<file path="src/rtl/bus_controller_if.sv">
// Handshake and enable bundle between the bus_controller sequencer and the
// dual-bus register file / ALU datapath it steers.
interface bus_controller_if #(
    parameter int NREG = 4
);
    logic            Exec;
    logic [9:0]      INSTR;
    logic [NREG-1:0] Rin;
    logic [NREG-1:0] Rout0;
    logic [NREG-1:0] Rout1;
    logic            ExtOut;
    logic            Gin;
    logic            Gout;
    logic            AddSub;
    logic            Busy;
    logic            Done;
    logic            Err;

    modport master (
        input  Exec, INSTR,
        output Rin, Rout0, Rout1, ExtOut, Gin, Gout, AddSub, Busy, Done, Err
    );

    modport slave (
        output Exec, INSTR,
        input  Rin, Rout0, Rout1, ExtOut, Gin, Gout, AddSub, Busy, Done, Err
    );
endinterface

</file>
<file path="src/rtl/bus_controller.sv">
// Control sequencer for the 10-bit dual-bus register file: accepts one
// instruction per Exec in IDLE and steps IDLE -> T1 (-> T2) -> IDLE.
module bus_controller #(
    parameter int NREG = 4
) (
    input  logic             CLKb,
    input  logic             Resetb,
    bus_controller_if.master bus
);
    typedef enum logic [1:0] {
        S_IDLE = 2'd0,
        S_T1   = 2'd1,
        S_T2   = 2'd2
    } state_t;

    localparam logic [2:0] OP_LOAD = 3'b000;
    localparam logic [2:0] OP_MOV  = 3'b001;
    localparam logic [2:0] OP_ADD  = 3'b010;
    localparam logic [2:0] OP_SUB  = 3'b011;

    typedef struct packed {
        logic [NREG-1:0] rin;
        logic [NREG-1:0] rout0;
        logic [NREG-1:0] rout1;
        logic            ext_out;
        logic            gin;
        logic            gout;
        logic            add_sub;
        logic            busy;
        logic            done;
        logic            err;
    } ctrl_t;

    // IR keeps only {opcode, Rx, Ry}; the reserved bits never enter the state.
    state_t      r_state;
    state_t      w_state_nxt;
    logic [6:0]  r_ir;
    logic [6:0]  w_ir_nxt;
    ctrl_t       r_ctrl;
    ctrl_t       w_ctrl_nxt;
    logic        w_unused_rsvd;

    assign w_unused_rsvd = ^bus.INSTR[2:0];

    function automatic logic [NREG-1:0] sel_onehot(input logic [1:0] idx);
        logic [NREG-1:0] v;
        v      = {NREG{1'b0}};
        v[idx] = 1'b1;
        return v;
    endfunction

    function automatic ctrl_t decode_ctrl(input state_t st, input logic [6:0] ir);
        ctrl_t      c;
        logic [2:0] opc;
        logic [1:0] rx;
        logic [1:0] ry;
        c   = '0;
        opc = ir[6:4];
        rx  = ir[3:2];
        ry  = ir[1:0];
        case (st)
            S_T1: begin
                c.busy = 1'b1;
                case (opc)
                    OP_LOAD: begin
                        c.ext_out = 1'b1;
                        c.rin     = sel_onehot(rx);
                        c.done    = 1'b1;
                    end
                    OP_MOV: begin
                        c.rout0 = sel_onehot(ry);
                        c.rin   = sel_onehot(rx);
                        c.done  = 1'b1;
                    end
                    OP_ADD, OP_SUB: begin
                        c.rout0   = sel_onehot(rx);
                        c.rout1   = sel_onehot(ry);
                        c.gin     = 1'b1;
                        c.add_sub = opc[0];
                    end
                    default: begin
                        c.done = 1'b1;
                        c.err  = 1'b1;
                    end
                endcase
            end
            S_T2: begin
                c.busy = 1'b1;
                c.gout = 1'b1;
                c.rin  = sel_onehot(rx);
                c.done = 1'b1;
            end
            default: begin
                c = '0;
            end
        endcase
        return c;
    endfunction

    // Next state and IR; outputs are decoded from them so they can be registered.
    always_comb begin
        w_state_nxt = r_state;
        w_ir_nxt    = r_ir;
        case (r_state)
            S_IDLE: begin
                if (bus.Exec) begin
                    w_state_nxt = S_T1;
                    w_ir_nxt    = bus.INSTR[9:3];
                end else begin
                    w_state_nxt = S_IDLE;
                end
            end
            S_T1: begin
                if ((r_ir[6:4] == OP_ADD) || (r_ir[6:4] == OP_SUB)) begin
                    w_state_nxt = S_T2;
                end else begin
                    w_state_nxt = S_IDLE;
                end
            end
            S_T2: begin
                w_state_nxt = S_IDLE;
            end
            default: begin
                w_state_nxt = S_IDLE;
            end
        endcase
        w_ctrl_nxt = decode_ctrl(w_state_nxt, w_ir_nxt);
    end

    // State, IR and output registers; outputs change only on the rising edge.
    always_ff @(posedge CLKb) begin
        if (!Resetb) begin
            r_state <= S_IDLE;
            r_ir    <= 7'd0;
            r_ctrl  <= '0;
        end else begin
            r_state <= w_state_nxt;
            r_ir    <= w_ir_nxt;
            r_ctrl  <= w_ctrl_nxt;
        end
    end

    assign bus.Rin    = r_ctrl.rin;
    assign bus.Rout0  = r_ctrl.rout0;
    assign bus.Rout1  = r_ctrl.rout1;
    assign bus.ExtOut = r_ctrl.ext_out;
    assign bus.Gin    = r_ctrl.gin;
    assign bus.Gout   = r_ctrl.gout;
    assign bus.AddSub = r_ctrl.add_sub;
    assign bus.Busy   = r_ctrl.busy;
    assign bus.Done   = r_ctrl.done;
    assign bus.Err    = r_ctrl.err;
endmodule
</file>
<file path="src/flat_wrapper.sv">
// flat-port wrapper written by rule: the top's interface ports become plain ports
module bus_controller_flat 
#(
    parameter int NREG = 4
)
  (CLKb, Resetb, bus_Exec, bus_INSTR, bus_Rin, bus_Rout0, bus_Rout1, bus_ExtOut, bus_Gin, bus_Gout, bus_AddSub, bus_Busy, bus_Done, bus_Err);
  bus_controller_if #(.NREG(NREG)) bus_i ();
  input  logic CLKb;
  input  logic Resetb;
  input wire logic [$bits(bus_i.Exec)-1:0] bus_Exec;
  input wire logic [$bits(bus_i.INSTR)-1:0] bus_INSTR;
  output wire logic [$bits(bus_i.Rin)-1:0] bus_Rin;
  output wire logic [$bits(bus_i.Rout0)-1:0] bus_Rout0;
  output wire logic [$bits(bus_i.Rout1)-1:0] bus_Rout1;
  output wire logic [$bits(bus_i.ExtOut)-1:0] bus_ExtOut;
  output wire logic [$bits(bus_i.Gin)-1:0] bus_Gin;
  output wire logic [$bits(bus_i.Gout)-1:0] bus_Gout;
  output wire logic [$bits(bus_i.AddSub)-1:0] bus_AddSub;
  output wire logic [$bits(bus_i.Busy)-1:0] bus_Busy;
  output wire logic [$bits(bus_i.Done)-1:0] bus_Done;
  output wire logic [$bits(bus_i.Err)-1:0] bus_Err;
  assign bus_i.Exec = bus_Exec;
  assign bus_i.INSTR = bus_INSTR;
  assign bus_Rin = bus_i.Rin;
  assign bus_Rout0 = bus_i.Rout0;
  assign bus_Rout1 = bus_i.Rout1;
  assign bus_ExtOut = bus_i.ExtOut;
  assign bus_Gin = bus_i.Gin;
  assign bus_Gout = bus_i.Gout;
  assign bus_AddSub = bus_i.AddSub;
  assign bus_Busy = bus_i.Busy;
  assign bus_Done = bus_i.Done;
  assign bus_Err = bus_i.Err;
  bus_controller #(.NREG(NREG)) u_core (.CLKb(CLKb), .Resetb(Resetb), .bus(bus_i));
endmodule
</file>
<file path="config.mk">
export PLATFORM = ihp-sg13g2
export DESIGN_NAME = bus_controller_flat
export DESIGN_NICKNAME = d
export VERILOG_FILES = /design/src/rtl/bus_controller_if.sv /design/src/rtl/bus_controller.sv /design/src/flat_wrapper.sv
export SDC_FILE = /design/constraint.sdc
export NUM_CORES = 1
export LEC_CHECK = 0
export ABC_AREA = 1
export BUFFER_PORTS_ARGS = -buffer_cell sg13g2_buf_2
export CAP_MARGIN = 15
export CORE_AREA = 18 18 81 84
export CTS_BUF_LIST = sg13g2_buf_4 sg13g2_buf_8
export DETAILED_ROUTE_END_ITERATION = 10
export DIE_AREA = 0 0 99 102
export PLACE_DENSITY = 0.85
export SETUP_SLACK_MARGIN = 0.02
export SYNTH_ARGS = -nofsm -noshare
export SYNTH_HDL_FRONTEND = slang
export SYNTH_SLANG_ARGS = --single-unit
</file>
<file path="constraint.sdc">
create_clock -name CLKb -period 1.7 [get_ports CLKb]
set_clock_uncertainty 0.1 [all_clocks]
set_input_delay 0 -clock CLKb [delete_from_list [all_inputs] [get_ports CLKb]]
set_output_delay 0 -clock CLKb [all_outputs]
set_load 0.005 [all_outputs]
</file>
* Yosys cells after proc, flatten, opt, wreduce, memory -nomap -nowiden
Index checks and enable logic that the tools add are counted.
** Storage, ports and cells
- Logic and storage cells :: 52
- Flip-flop bits (word level) :: 28
- Output and inout port bits :: 19
- Input port bits :: 13
** Cells by class
- Multiplexer cells :: 18
- Equal/unequal tests :: 8
- $lt $le $gt $ge :: 4
- Reductions and logical operators :: 10
** Operators by type and width (number)
- one-hot mux 4 bit (2 select lines) :: 2
- 2-to-1 mux 7 bit :: 2
- == test 3 x 2 -> 1 bit (second input constant) :: 4
- 2-to-1 mux 1 bit :: 8
- one-hot mux 2 bit (2 select lines) :: 2
- less-than comparator 2 x 3 -> 1 bit (second input constant) :: 2
- demux 1 bit (select 2 bit) :: 2
- == test 2 x 1 -> 1 bit (second input constant) :: 2
- >= comparator 2 x 1 -> 1 bit (second input constant) :: 2
- 2-to-1 mux 4 bit :: 1
- OR reduction 2 bit :: 2
- OR reduction 4 bit :: 1
- == test 3 x 1 -> 1 bit (second input constant) :: 1
- logical NOT 3 bit :: 1
- AND reduction 3 bit :: 1
- == test 2 bit (second input constant) :: 1
- logical AND 1 bit :: 2
- logical NOT 2 bit :: 1
- 2-to-1 mux 2 bit :: 1
- AND reduction 2 bit :: 1
- logical OR 1 bit :: 1

* Depth between registers and ports, before layout
Gate-level depths: netlist of the first run.
- Depth after elaboration :: 8
- Depth in mapped cells :: 9

* Worst setup path after synthesis of the first run
OpenSTA, ideal clock, no wires.
- Path kind :: register to register
- From :: reg u_core.r_state[1]
- To :: reg u_core.r_ctrl, in the netlist u_core.bus.Rout0[0]
- Cell stages (with the launch flop) :: 9
- Clock period less this slack :: 1.019 ns
- Slack :: 0.681 ns
- Data required time :: 1.475 ns
- Data arrival time :: 0.794 ns
- Library setup time :: 0.125 ns
- Cell sequence :: dfrbpq_1 -> inv_4 -> nand3_1 -> buf_4 -> nand2_2 -> nand2_2 -> a21oi_2 -> nand2_1 -> a21oi_1
** Between the ends
- Word-level cells in the longest chain between the ends :: 7
- Elaborated cells on any way between the ends :: 21
- Classes of those cells :: order compare: 4; eq/ne: 5; mux: 7; reduce/logical: 5
** Ends and longest elaborated chain
- from (decl) :: RTL line bus_controller.sv:35 : state_t r_state;
- from (signal assigned) :: RTL line bus_controller.sv:137 : r_state <= w_state_nxt;
- logical NOT 2 bit :: RTL line bus_controller.sv:104 : case (r_state)
- 2-to-1 mux 7 bit :: RTL line bus_controller.sv:104
- less-than comparator 2 x 3 -> 1 bit (not written as such) / >= comparator 2 x 1 -> 1 bit (equally long branches) :: RTL line bus_controller.sv:48 : v[idx] = 1'b1;
- logical AND 1 bit (not written as such) :: RTL line bus_controller.sv:48
- 2-to-1 mux 1 bit (not written as such) :: RTL line bus_controller.sv:48
- demux 1 bit (select 2 bit) :: RTL line bus_controller.sv:48
- one-hot mux 4 bit (2 select lines) :: RTL line bus_controller.sv:64 : case (opc)
- to (signal assigned) :: RTL line bus_controller.sv:139 : r_ctrl <= w_ctrl_nxt;
- to (decl) :: RTL line bus_controller.sv:39 : ctrl_t r_ctrl;
Several ways; a longest one is shown, not always the timed one.
A chain may end at the register's enable or synchronous reset.

* Worst setup path in the final report of the first run
- From :: reg u_core.r_state[1]
- To :: reg u_core.r_ctrl, in the netlist u_core.bus.Rout0[1]
Same word-level chain as after synthesis.

==> results.sh, run 1 <==
export IMPL_drt_iter0_drc=30
export IMPL_cp_start_kind="flop"
export IMPL_nNetsFinal=203
export IMPL_grt_pass1_vias=885
export IMPL_vdd_drop_max_v=0.001831
export IMPL_cts_buffers=5
export IMPL_numPortBuffers=28
export IMPL_crit_fanout=8
export IMPL_avgSynthCellArea_um2=17.05
export IMPL_n_tap_cell=0
export IMPL_die_area_mm2=0.01010
export IMPL_hpwl_mm=2.661
export IMPL_routed_wirelength_mm=3.347
export IMPL_hold_viol=0
export IMPL_start_util_pct=52.31
export IMPL_avgViaCountPerCell=4.714
export IMPL_synth_cell_types=19
export IMPL_seq_area_mm2=0.001323
export IMPL_n_fill_cell=202
export IMPL_netlist_area_mm2=0.002097
export IMPL_crit_cells=8
export IMPL_cp_required_ns=1.67
export IMPL_cts_sinks=27
export IMPL_crit_family="simple AND/OR/NAND/NOR gates"
export IMPL_insertion_delay_ns=0.19
export IMPL_arrival_ns=1.28
export IMPL_power_w=0.001224
export IMPL_cts_resized=0
export IMPL_ys_seq_elements=27
export IMPL_cts_tree="done"
export IMPL_cap_violations=0
export IMPL_tightestPinTransition_ns=0.2163
export IMPL_antenna_found_initial=0
export IMPL_rr_worst_depth=8
export IMPL_power_density_mw_per_mm2=451.9
export IMPL_fin_crit_ns=1.309
export IMPL_n_antenna_cell=0
export IMPL_ys_seq_area_share_pct=63.06
export IMPL_outcome="finished clean"
export IMPL_slew_headroom_pct=91.37
export IMPL_die_y_um=102
export IMPL_clockBufferDepth=2
export IMPL_crit_path_max_incr_delay_ns=0.24
export IMPL_core_region_area_mm2=0.004010
export IMPL_worst_path_max_delay_cell="dfrbpq_1"
export IMPL_gp_congestion=0.4580
export IMPL_fmax_mhz=764.1
export IMPL_path_buf_inv=2
export IMPL_grt_max_degree=9
export IMPL_drc=0
export IMPL_ios=32
export IMPL_cts_setup_buffers=0
export IMPL_htree_levels=2
export IMPL_synthCells=123
export IMPL_hold_path_class="primary input to flop"
export IMPL_fin_crit_sh_pct=76.98
export IMPL_grt_pass1_wl_mm=5.515
export IMPL_fp_dieW_um=99
export IMPL_multi_input_area_um2=647.7
export IMPL_cp_cell_sequence="inv_4, nand3_1, buf_1, nand2b_1, o21ai_1, nor2_1, nand2_1, a21oi_1"
export IMPL_dr_pass1_iters=4
export IMPL_setup_tns_ns=0
export IMPL_grt_util_all_layers_pct=5.163
export IMPL_grt_overflow_total=0
export IMPL_drt_wirelength_per_cell_um=17.71
export IMPL_ant_nets=0
export IMPL_area_delta_synth_final_pct=29.15
export IMPL_vias=891
export IMPL_clk_pin_slew_worst_paths_ns=0.05
export IMPL_drv_fanout=0
export IMPL_critPathKind="flop to flop"
export IMPL_rsz0062_at_grt="no"
export IMPL_worstSetupEndpointType="flop"
export IMPL_finalSetupViolCount=0
export IMPL_p_leak_nw=93.97
export IMPL_layout_drive_gt1_share_pct=25.40
export IMPL_holdPathStages=5
export IMPL_placementRows=17
export IMPL_yosysWarnings=1
export IMPL_drv_slew=0
export IMPL_root_buffer="buf_4"
## metrics by stage
step	instances	utilization, %	cell area (um2)	setup slack (ns)	hold slack (ns)
detailed placement	177	63.17	2533	0.4192	0.1083
floorplan	149	-	2286	0.6810	0.01809
CTS	189	67.56	2709	0.4074	0.01587
global route	189	67.56	2709	0.2497	0.02875
global placement	177	63.17	2533	0.4713	0.1080
finish	189	67.56	2709	0.3913	0.01592
## routing by layer
| layer | vias to the layer above | part of all wire, % | track usage (%) | routed length [um] |
|---|---|---|---|---|
| Metal3 | 20 | 38 | 7.358 | 1279 |
| Metal2 | 369 | 60 | 13.96 | 1992 |
| Metal1 | 502 | - | - | - |
| Metal4 | 0 | 2.3 | 0 | 76 |
| Metal5 | - | 0 | 0 | 0 |
## power breakdown
part           internal (W)  switching (W)
Combinational     0.0000444      0.0000595
Clock              0.000110       0.000123
Sequential         0.000882     0.00000419
Total               0.00104       0.000187
## final cells by class
type / count / share of cell area (%)
flip-flops and latches: 27 / 48.83
multi-input cells: 77 / 23.91
repair buffers: 35 / 13.26
tie cells: 27 / 7.234
inverters: 17 / 3.885
clock buffers: 5 / 2.679
clock inverters: 1 / 0.2009
## logic make-up after synthesis
| logic type | synth area share, % |
|---|---|
| compound gates | 4.585 |
| other cells | 0.3460 |
| buf+inv | 5.709 |
| simple gates | 26.30 |
| flops | 63.06 |
## cells in the mapped netlist
cell / n / area, um2
buf_4: 1 / 14.52
nor2_2: 3 / 32.66
nand2_1: 25 / 181.4
nand2b_1: 1 / 9.072
nor2_1: 20 / 145.2
inv_4: 1 / 10.89
dfrbpq_1: 27 / 1323
inv_2: 4 / 29.03
nand2_2: 4 / 43.55
tiehi: 1 / 7.258
a21oi_2: 1 / 14.52
nor3_2: 1 / 16.33
nor4_1: 1 / 10.89
a21oi_1: 5 / 45.36
inv_1: 12 / 65.32
o21ai_1: 4 / 36.29
nor2b_2: 1 / 12.70
nand3_1: 2 / 18.14
nor2b_1: 9 / 81.65
## registers in the layout, indices dropped and copies added, names as in the netlist, 2 cells and up
signal            cells
u_core.bus.Rout1      4
u_core.bus.Rin        4
u_core.r_ir           7
u_core.bus.Rout0      4
u_core.r_state        2
## final timing paths
| check | end | start | slack (ns) |
|---|---|---|---|
| hold reg to reg | u_core.bus.Busy | u_core.r_ir[6] | 0.27 |
| setup reg to reg | u_core.bus.Rout0[1] | u_core.r_state[1] | 0.39 |
| setup / recovery | u_core.bus.Rout0[1] | u_core.r_state[1] | 0.39 |
| hold / removal | u_core.r_ir[5] | bus_INSTR[8] | 0.02 |
## tightest hold or removal path, cell delays in order
cell and delay [ns]:
buf_2 0.06, inv_1 0.04, nand2_2 0.06, nand2_2 0.08
nor2_1 0.04
## cells in the final DEF (no fill, tap or decap), drive strengths merged
cell type    synthesis  routed
inv                 17      18
dlygate4sd3          0       6
buf                  1      34
nor4                 1       1
nor2                23      23
tiehi                1      27
o21ai                4       4
nand2               29      29
nand3                2       2
nor2b               10      10
a21oi                6       6
nand2b               1       1
dfrbpq              27      27
nor3                 1       1
## repair_timing
action / CTS / global route
setup endpoints to repair: 0 / 0
hold buffers: 6 / 0
hold endpoints to repair: 17 / 0
No activity file was read; power rests on OpenSTA's default activity.
==> run 2, diff against run 1 <==
--- a/config.mk
+++ b/config.mk
@@ -8,11 +8,11 @@
 export ABC_AREA = 1
 export BUFFER_PORTS_ARGS = -buffer_cell sg13g2_buf_2
 export CAP_MARGIN = 15
-export CORE_AREA = 18 18 81 84
+export CORE_ASPECT_RATIO = 0.9
+export CORE_UTILIZATION = 48
 export CTS_BUF_LIST = sg13g2_buf_4 sg13g2_buf_8
 export DETAILED_ROUTE_END_ITERATION = 10
-export DIE_AREA = 0 0 99 102
-export PLACE_DENSITY = 0.85
+export PLACE_DENSITY = 0.8
 export SETUP_SLACK_MARGIN = 0.02
 export SYNTH_ARGS = -nofsm -noshare
 export SYNTH_HDL_FRONTEND = slang
==> constraint.sdc (replaced) <==
create_clock -name CLKb -period 1.15 [get_ports CLKb]
set_clock_uncertainty 0.1 [all_clocks]
set_input_delay 0 -clock CLKb [delete_from_list [all_inputs] [get_ports CLKb]]
set_output_delay 0 -clock CLKb [all_outputs]
set_load 0.005 [all_outputs]
==> run 2 against run 1 <==
- the run now ends with negative setup slack unresolved
- register-to-register slack worse by 0.47 ns
- sequential power up 48%
- final area up 9.2%
- flip-flop and latch count unchanged
- setup slack worse by 0.47 ns
- non-clock buffer count up 24
- via count up 14%
- sequential share of layout area down 4.0 points
- combinational power up 96%
==> results.sh, run 2 (same netlist as run 1, synthesis figures left out) <==
export IMPL_outcome="finished with violations"
export IMPL_violations="negative setup slack"
export IMPL_hold_viol=0
export IMPL_hold_slack_ns=0.03199
export IMPL_dr_pass1_iters=4
export IMPL_crit_path_max_incr_delay_ns=0.22
export IMPL_cp_start_kind="flop"
export IMPL_postPlaceCellArea_mm2=0.002571
export IMPL_final_common_cell="buf_2"
export IMPL_n_fill_cell=192
export IMPL_regMostFlops="u_core.r_ir"
export IMPL_final_util_pct=70.75
export IMPL_n_antenna_cell=0
export IMPL_fin_crit_sh_pct=107.0
export IMPL_hold_path_class="primary input to flop"
export IMPL_core_region_area_mm2=0.004180
export IMPL_design_area_mm2=0.002957
export IMPL_vdd_drop_max_v=0.003265
export IMPL_holdPathStages=5
export IMPL_ios=32
export IMPL_die_area_mm2=0.01023
export IMPL_worst_path_max_delay_cell="dfrbpq_2"
export IMPL_critPathKind="flop to flop"
export IMPL_fmax_mhz=812.4
export IMPL_power_density_mw_per_mm2=629.0
export IMPL_rr_worst_depth=9
export IMPL_finalSetupViolCount=15
export IMPL_drt_iter0_drc=43
export IMPL_avgViaCountPerCell=4.756
export IMPL_r2r_slack_ns=-0.08
export IMPL_wl_metal3_mm=1.575
export IMPL_hpwl_mm=2.790
export IMPL_die_y_um=97.71
export IMPL_insertion_delay_ns=0.19
export IMPL_fp_dieW_um=104.7
export IMPL_cts_buffers=5
export IMPL_largest_reg_flops=7
export IMPL_routed_wirelength_mm=3.851
export IMPL_p_leak_nw=94.92
export IMPL_n_tap_cell=0
export IMPL_instances_no_fill=213
export IMPL_area_delta_synth_final_pct=41.00
export IMPL_fin_crit_ns=1.231
export IMPL_grt_overflow_total=0
export IMPL_tightestPinTransition_ns=0.1762
export IMPL_layout_drive_gt1_share_pct=32.39
export IMPL_grt_pass1_vias=965
export IMPL_nNetsFinal=227
export IMPL_grt_util_all_layers_pct=5.098
export IMPL_placementRows=16
export IMPL_wl_metal4_um=61
export IMPL_slew_headroom_pct=92.97
export IMPL_arrival_ns=1.19
export IMPL_crit_top_cell="nand2_2"
export IMPL_cp_required_ns=1.11
export IMPL_drv_fanout=0
export IMPL_cts_sinks=27
export IMPL_clk_pin_slew_worst_paths_ns=0.05
export IMPL_layout_common_cells="buf_2 (32), tiehi (27), dfrbpq_1 (25)"
export IMPL_cap_violations=0
export IMPL_fin_ws_ns=-0.08095
export IMPL_drt_metal2_wl_mm=2.214
export IMPL_start_util_pct=50.17
export IMPL_drt_wirelength_per_cell_um=18.08
export IMPL_clockBufferDepth=2
export IMPL_grt_max_degree=9
export IMPL_cts_tree="done"
export IMPL_gp_congestion=0.4699
export IMPL_dp_cells=182
export IMPL_vias=1013
export IMPL_numPortBuffers=28
export IMPL_htree_levels=2
export IMPL_setup_tns_ns=-0.7440
export IMPL_crit_fanout=5
export IMPL_worstSetupEndpointType="flop"
export IMPL_grt_pass1_wl_mm=5.558
export IMPL_ant_nets=0
export IMPL_cp_cell_sequence="inv_4, nand3_1, buf_2, nand2_2, nand2_2, buf_1, nand2_1, nand2_2, a21oi_1"
export IMPL_drv_slew=0
export IMPL_crit_cells=9
export IMPL_crit_family="simple AND/OR/NAND/NOR gates"
export IMPL_path_buf_inv=3
export IMPL_drc=0
export IMPL_root_buffer="buf_4"
export IMPL_rsz0062_at_grt="yes"
export IMPL_antenna_found_initial=0
-- run 2: changes by cell type in the layout (fill, tap and decap cells not counted), sizes merged --
cell         delta
buf            +25
dlygate4sd3     -1
-- run 2: cell type report --
type | instances | area (um2) | share of cell area (%)
multi-input cells | 77 | 694.9 | 23.50
tie cells | 27 | 196.0 | 6.626
clock buffers | 5 | 72.58 | 2.454
repair buffers | 59 | 555.2 | 18.77
clock inverters | 1 | 5.443 | 0.1840
flip-flops and latches | 27 | 1326 | 44.85
inverters | 17 | 107.1 | 3.620
-- run 2: path summary, 6_finish.rpt --
path,startpoint,endpoint
max,u_core.r_state[1],u_core.bus.Rout0[2]
min,bus_INSTR[4],u_core.r_ir[1]
max reg2reg,u_core.r_state[1],u_core.bus.Rout0[2]
min reg2reg,u_core.r_ir[6],u_core.bus.Done
-- run 2: where the power goes --
part	switching [W]	internal [W]
clock	0.000181	0.000163
sequential	0.00000617	0.00131
combinational	0.000111	0.0000936
total	0.000298	0.00156
-- run 2: routing by layer --
layer / global-route usage [%] / up-vias / share of wire [%]
Metal1: - / 550 / -
Metal5: 0 / - / 0
Metal3: 7.309 / 10 / 41
Metal2: 14.00 / 453 / 57
Metal4: 0 / 0 / 1.6
-- run 2: per-stage QoR --
stage,setup slack (ns),total power (W)
5_1_grt,-0.1381,0.001927
2_1_floorplan,0.1310,0.001426
4_1_cts,-0.001743,0.001839
6_report,-0.08095,0.001860
3_5_place_dp,-0.05179,0.001473
3_3_place_gp,0.02560,0.001468
-- run 2: what timing repair did --
| action | CTS | global route |
|---|---|---|
| pin swaps | 6 | 4 |
| hold endpoints to repair | 16 | 5 |
| gates resized for setup | 11 | 9 |
| setup buffers | 11 | 10 |
| setup endpoints to repair | 13 | 17 |
| hold buffers | 4 | 1 |
-- run 2: worst reg2reg max path: stages, from the launching register on --
cell	delay [ns]
dfrbpq_2	0.22
inv_4	0.03
nand3_1	0.15
buf_2	0.13
nand2_2	0.03
nand2_2	0.09
buf_1	0.10
nand2_1	0.07
nand2_2	0.10
a21oi_1	0.09
==> run 3, diff against run 2 <==
--- a/config.mk
+++ b/config.mk
@@ -13,6 +13,7 @@
 export CTS_BUF_LIST = sg13g2_buf_4 sg13g2_buf_8
 export DETAILED_ROUTE_END_ITERATION = 10
 export PLACE_DENSITY = 0.8
+export RECOVER_POWER = 100
 export SETUP_SLACK_MARGIN = 0.02
 export SYNTH_ARGS = -nofsm -noshare
 export SYNTH_HDL_FRONTEND = slang
==> run 3 against run 2 <==
- the run still ends with negative setup slack unresolved
- global-route usage stayed put
- hold slack hardly changed
- non-clock buffer count stayed put
- first-iteration DRC count is 23% lower
- flip-flop and latch count stayed put
- setup slack worse by 0.0015 ns
- final cell count stayed put
- critical path depth stayed put
- die area stayed put
- clock power hardly changed
- final area is 1.1% lower
- critical path type unchanged
- critical endpoint unchanged
==> results.sh, run 3 (same netlist as run 1, synthesis figures left out) <==
export IMPL_clockBufferDepth=2
export IMPL_routed_wirelength_mm=3.819
export IMPL_dr_pass1_iters=4
export IMPL_final_util_pct=69.97
export IMPL_hold_viol=0
export IMPL_core_region_area_mm2=0.004180
export IMPL_grt_util_all_layers_pct=5.098
export IMPL_cap_violations=0
export IMPL_clk_pin_slew_worst_paths_ns=0.05
export IMPL_cp_startpoint="u_core.r_state[1]"
export IMPL_placementRows=16
export IMPL_insertion_delay_ns=0.19
export IMPL_crit_path_max_incr_delay_ns=0.22
export IMPL_layout_drive_gt1_share_pct=23.94
export IMPL_r2r_start="u_core.r_state[1]"
export IMPL_htree_levels=2
export IMPL_largest_reg_flops=7
export IMPL_nNetsFinal=227
export IMPL_fin_crit_sh_pct=107.2
export IMPL_fp_dieW_um=104.7
export IMPL_rr_worst_depth=9
export IMPL_n_tap_cell=0
export IMPL_power_w=0.001858
export IMPL_hpwl_mm=2.790
export IMPL_fin_crit_ns=1.232
export IMPL_n_antenna_cell=0
export IMPL_grt_pass1_vias=965
export IMPL_avgViaCountPerCell=4.756
export IMPL_antenna_found_initial=0
export IMPL_ios=32
export IMPL_worstSetupEndpointType="flop"
export IMPL_wl_metal3_mm=1.557
export IMPL_numPortBuffers=28
export IMPL_wl_metal4_um=74
export IMPL_die_area_mm2=0.01023
export IMPL_area_delta_synth_final_pct=39.45
export IMPL_crit_fanout=5
export IMPL_reg2reg_to="u_core.bus.Rout0[2]"
export IMPL_multi_input_area_um2=694.9
export IMPL_drv_fanout=0
export IMPL_finalSetupViolCount=15
export IMPL_ant_nets=0
export IMPL_fin_ws_ns=-0.08250
export IMPL_vias=1013
export IMPL_tightestPinTransition_ns=0.1762
export IMPL_outcome="finished with violations"
export IMPL_violations="negative setup slack"
export IMPL_drt_iter0_drc=33
export IMPL_n_fill_cell=196
export IMPL_crit_top_cell="nand2_2"
export IMPL_fmax_mhz=811.4
export IMPL_drt_wirelength_per_cell_um=17.93
export IMPL_layout_common_cells="buf_1 (38), tiehi (27), dfrbpq_1 (25)"
export IMPL_cts_buffers=5
export IMPL_start_util_pct=50.17
export IMPL_cp_required_ns=1.11
export IMPL_arrival_ns=1.19
export IMPL_p_leak_nw=94.93
export IMPL_gp_congestion=0.4699
export IMPL_regMostFlops="u_core.r_ir"
export IMPL_root_buffer="buf_4"
export IMPL_drt_metal2_wl_mm=2.187
export IMPL_slew_headroom_pct=92.97
export IMPL_cp_start_kind="flop"
export IMPL_seq_area_mm2=0.001326
export IMPL_worst_path_max_delay_cell="dfrbpq_2"
export IMPL_cts_sinks=27
export IMPL_vdd_drop_max_v=0.003266
export IMPL_drc=0
export IMPL_grt_max_degree=9
export IMPL_rsz0062_at_grt="yes"
export IMPL_final_common_cell="buf_1"
export IMPL_critPathKind="flop to flop"
export IMPL_die_y_um=97.71
export IMPL_grt_pass1_wl_mm=5.558
export IMPL_drv_slew=0
export IMPL_hold_path_class="primary input to flop"
export IMPL_grt_overflow_total=0
export IMPL_cp_cell_sequence="inv_4, nand3_1, buf_2, nand2_2, nand2_2, buf_1, nand2_1, nand2_2, a21oi_1"
export IMPL_power_density_mw_per_mm2=635.2
export IMPL_cts_tree="done"
export IMPL_endpoint="u_core.bus.Rout0[2]"
export IMPL_r2r_slack_ns=-0.08
run 3: cell types whose count changed in the layout (fill, tap and decap cells not counted):
cell	before	now
buf_2	32	14
buf_1	20	38
run 3: metal layers:
| metal | global-route usage (%) | share of wire [%] |
|---|---|---|
| Metal2 | 14.00 | 57 |
| Metal5 | 0 | 0 |
| Metal3 | 7.309 | 41 |
| Metal4 | 0 | 1.9 |
run 3: final cells by class:
class                      count  share of cell area [%]
sequential                    27                   45.35
multi-input combinational     77                   23.76
timing repair buffer          59                   17.87
tie                           27                   6.700
inverter                      17                   3.660
clock buffer                   5                   2.481
clock inverter                 1                  0.1861
run 3: worst min path at each step:
stage	to	start	cells after the start	slack, ns
detailed placement	u_core.r_state[1]	Resetb	3	0.11
global route	u_core.bus.Rout1[1]	bus_INSTR[4]	5	0.04
CTS	u_core.bus.ExtOut	bus_INSTR[9]	4	-0.07
floorplan	u_core.r_state[1]	Resetb	2	0.02
global placement	u_core.r_state[1]	Resetb	3	0.11
finish	u_core.r_ir[1]	bus_INSTR[4]	5	0.03
run 3: through the flow:
step | area (um2) | std cells | worst slack (ns) | setup TNS, ns | hold slack, ns
after floorplan | 2286 | 149 | 0.1310 | 0 | 0.01809
after global placement | 2571 | 182 | 0.02560 | 0 | 0.1099
after detailed placement | 2571 | 182 | -0.05179 | -0.1658 | 0.1142
after CTS | 2834 | 203 | -0.001743 | -0.003297 | -0.07332
after global routing | 2925 | 213 | -0.1381 | -1.757 | 0.03512
final | 2925 | 213 | -0.08250 | -0.7637 | 0.03202
run 3: where the power goes:
part	internal, W	total (W)	switching, W
clock	0.000163	0.000344	0.000181
combinational	0.0000911	0.000202	0.000111
sequential	0.00131	0.00131	0.00000600
total	0.00156	0.00186	0.000298
run 3: timing repair:
action                                  CTS  global route
resized for setup                        11             9
pin swaps                                 6             4
setup buffers                            11            10
endpoints found under the hold margin    16             5
hold buffers                              4             1
endpoints found under the setup margin   13            17
run 3: critical path, delay by kind of cell, from the launching register on:
kind | cells | cell delay [ns]
buffers and inverters | 3 | 0.26
AND/OR/NAND/NOR | 5 | 0.44
AO/OA/AOI/OAI | 1 | 0.09
flip-flops | 1 | 0.22
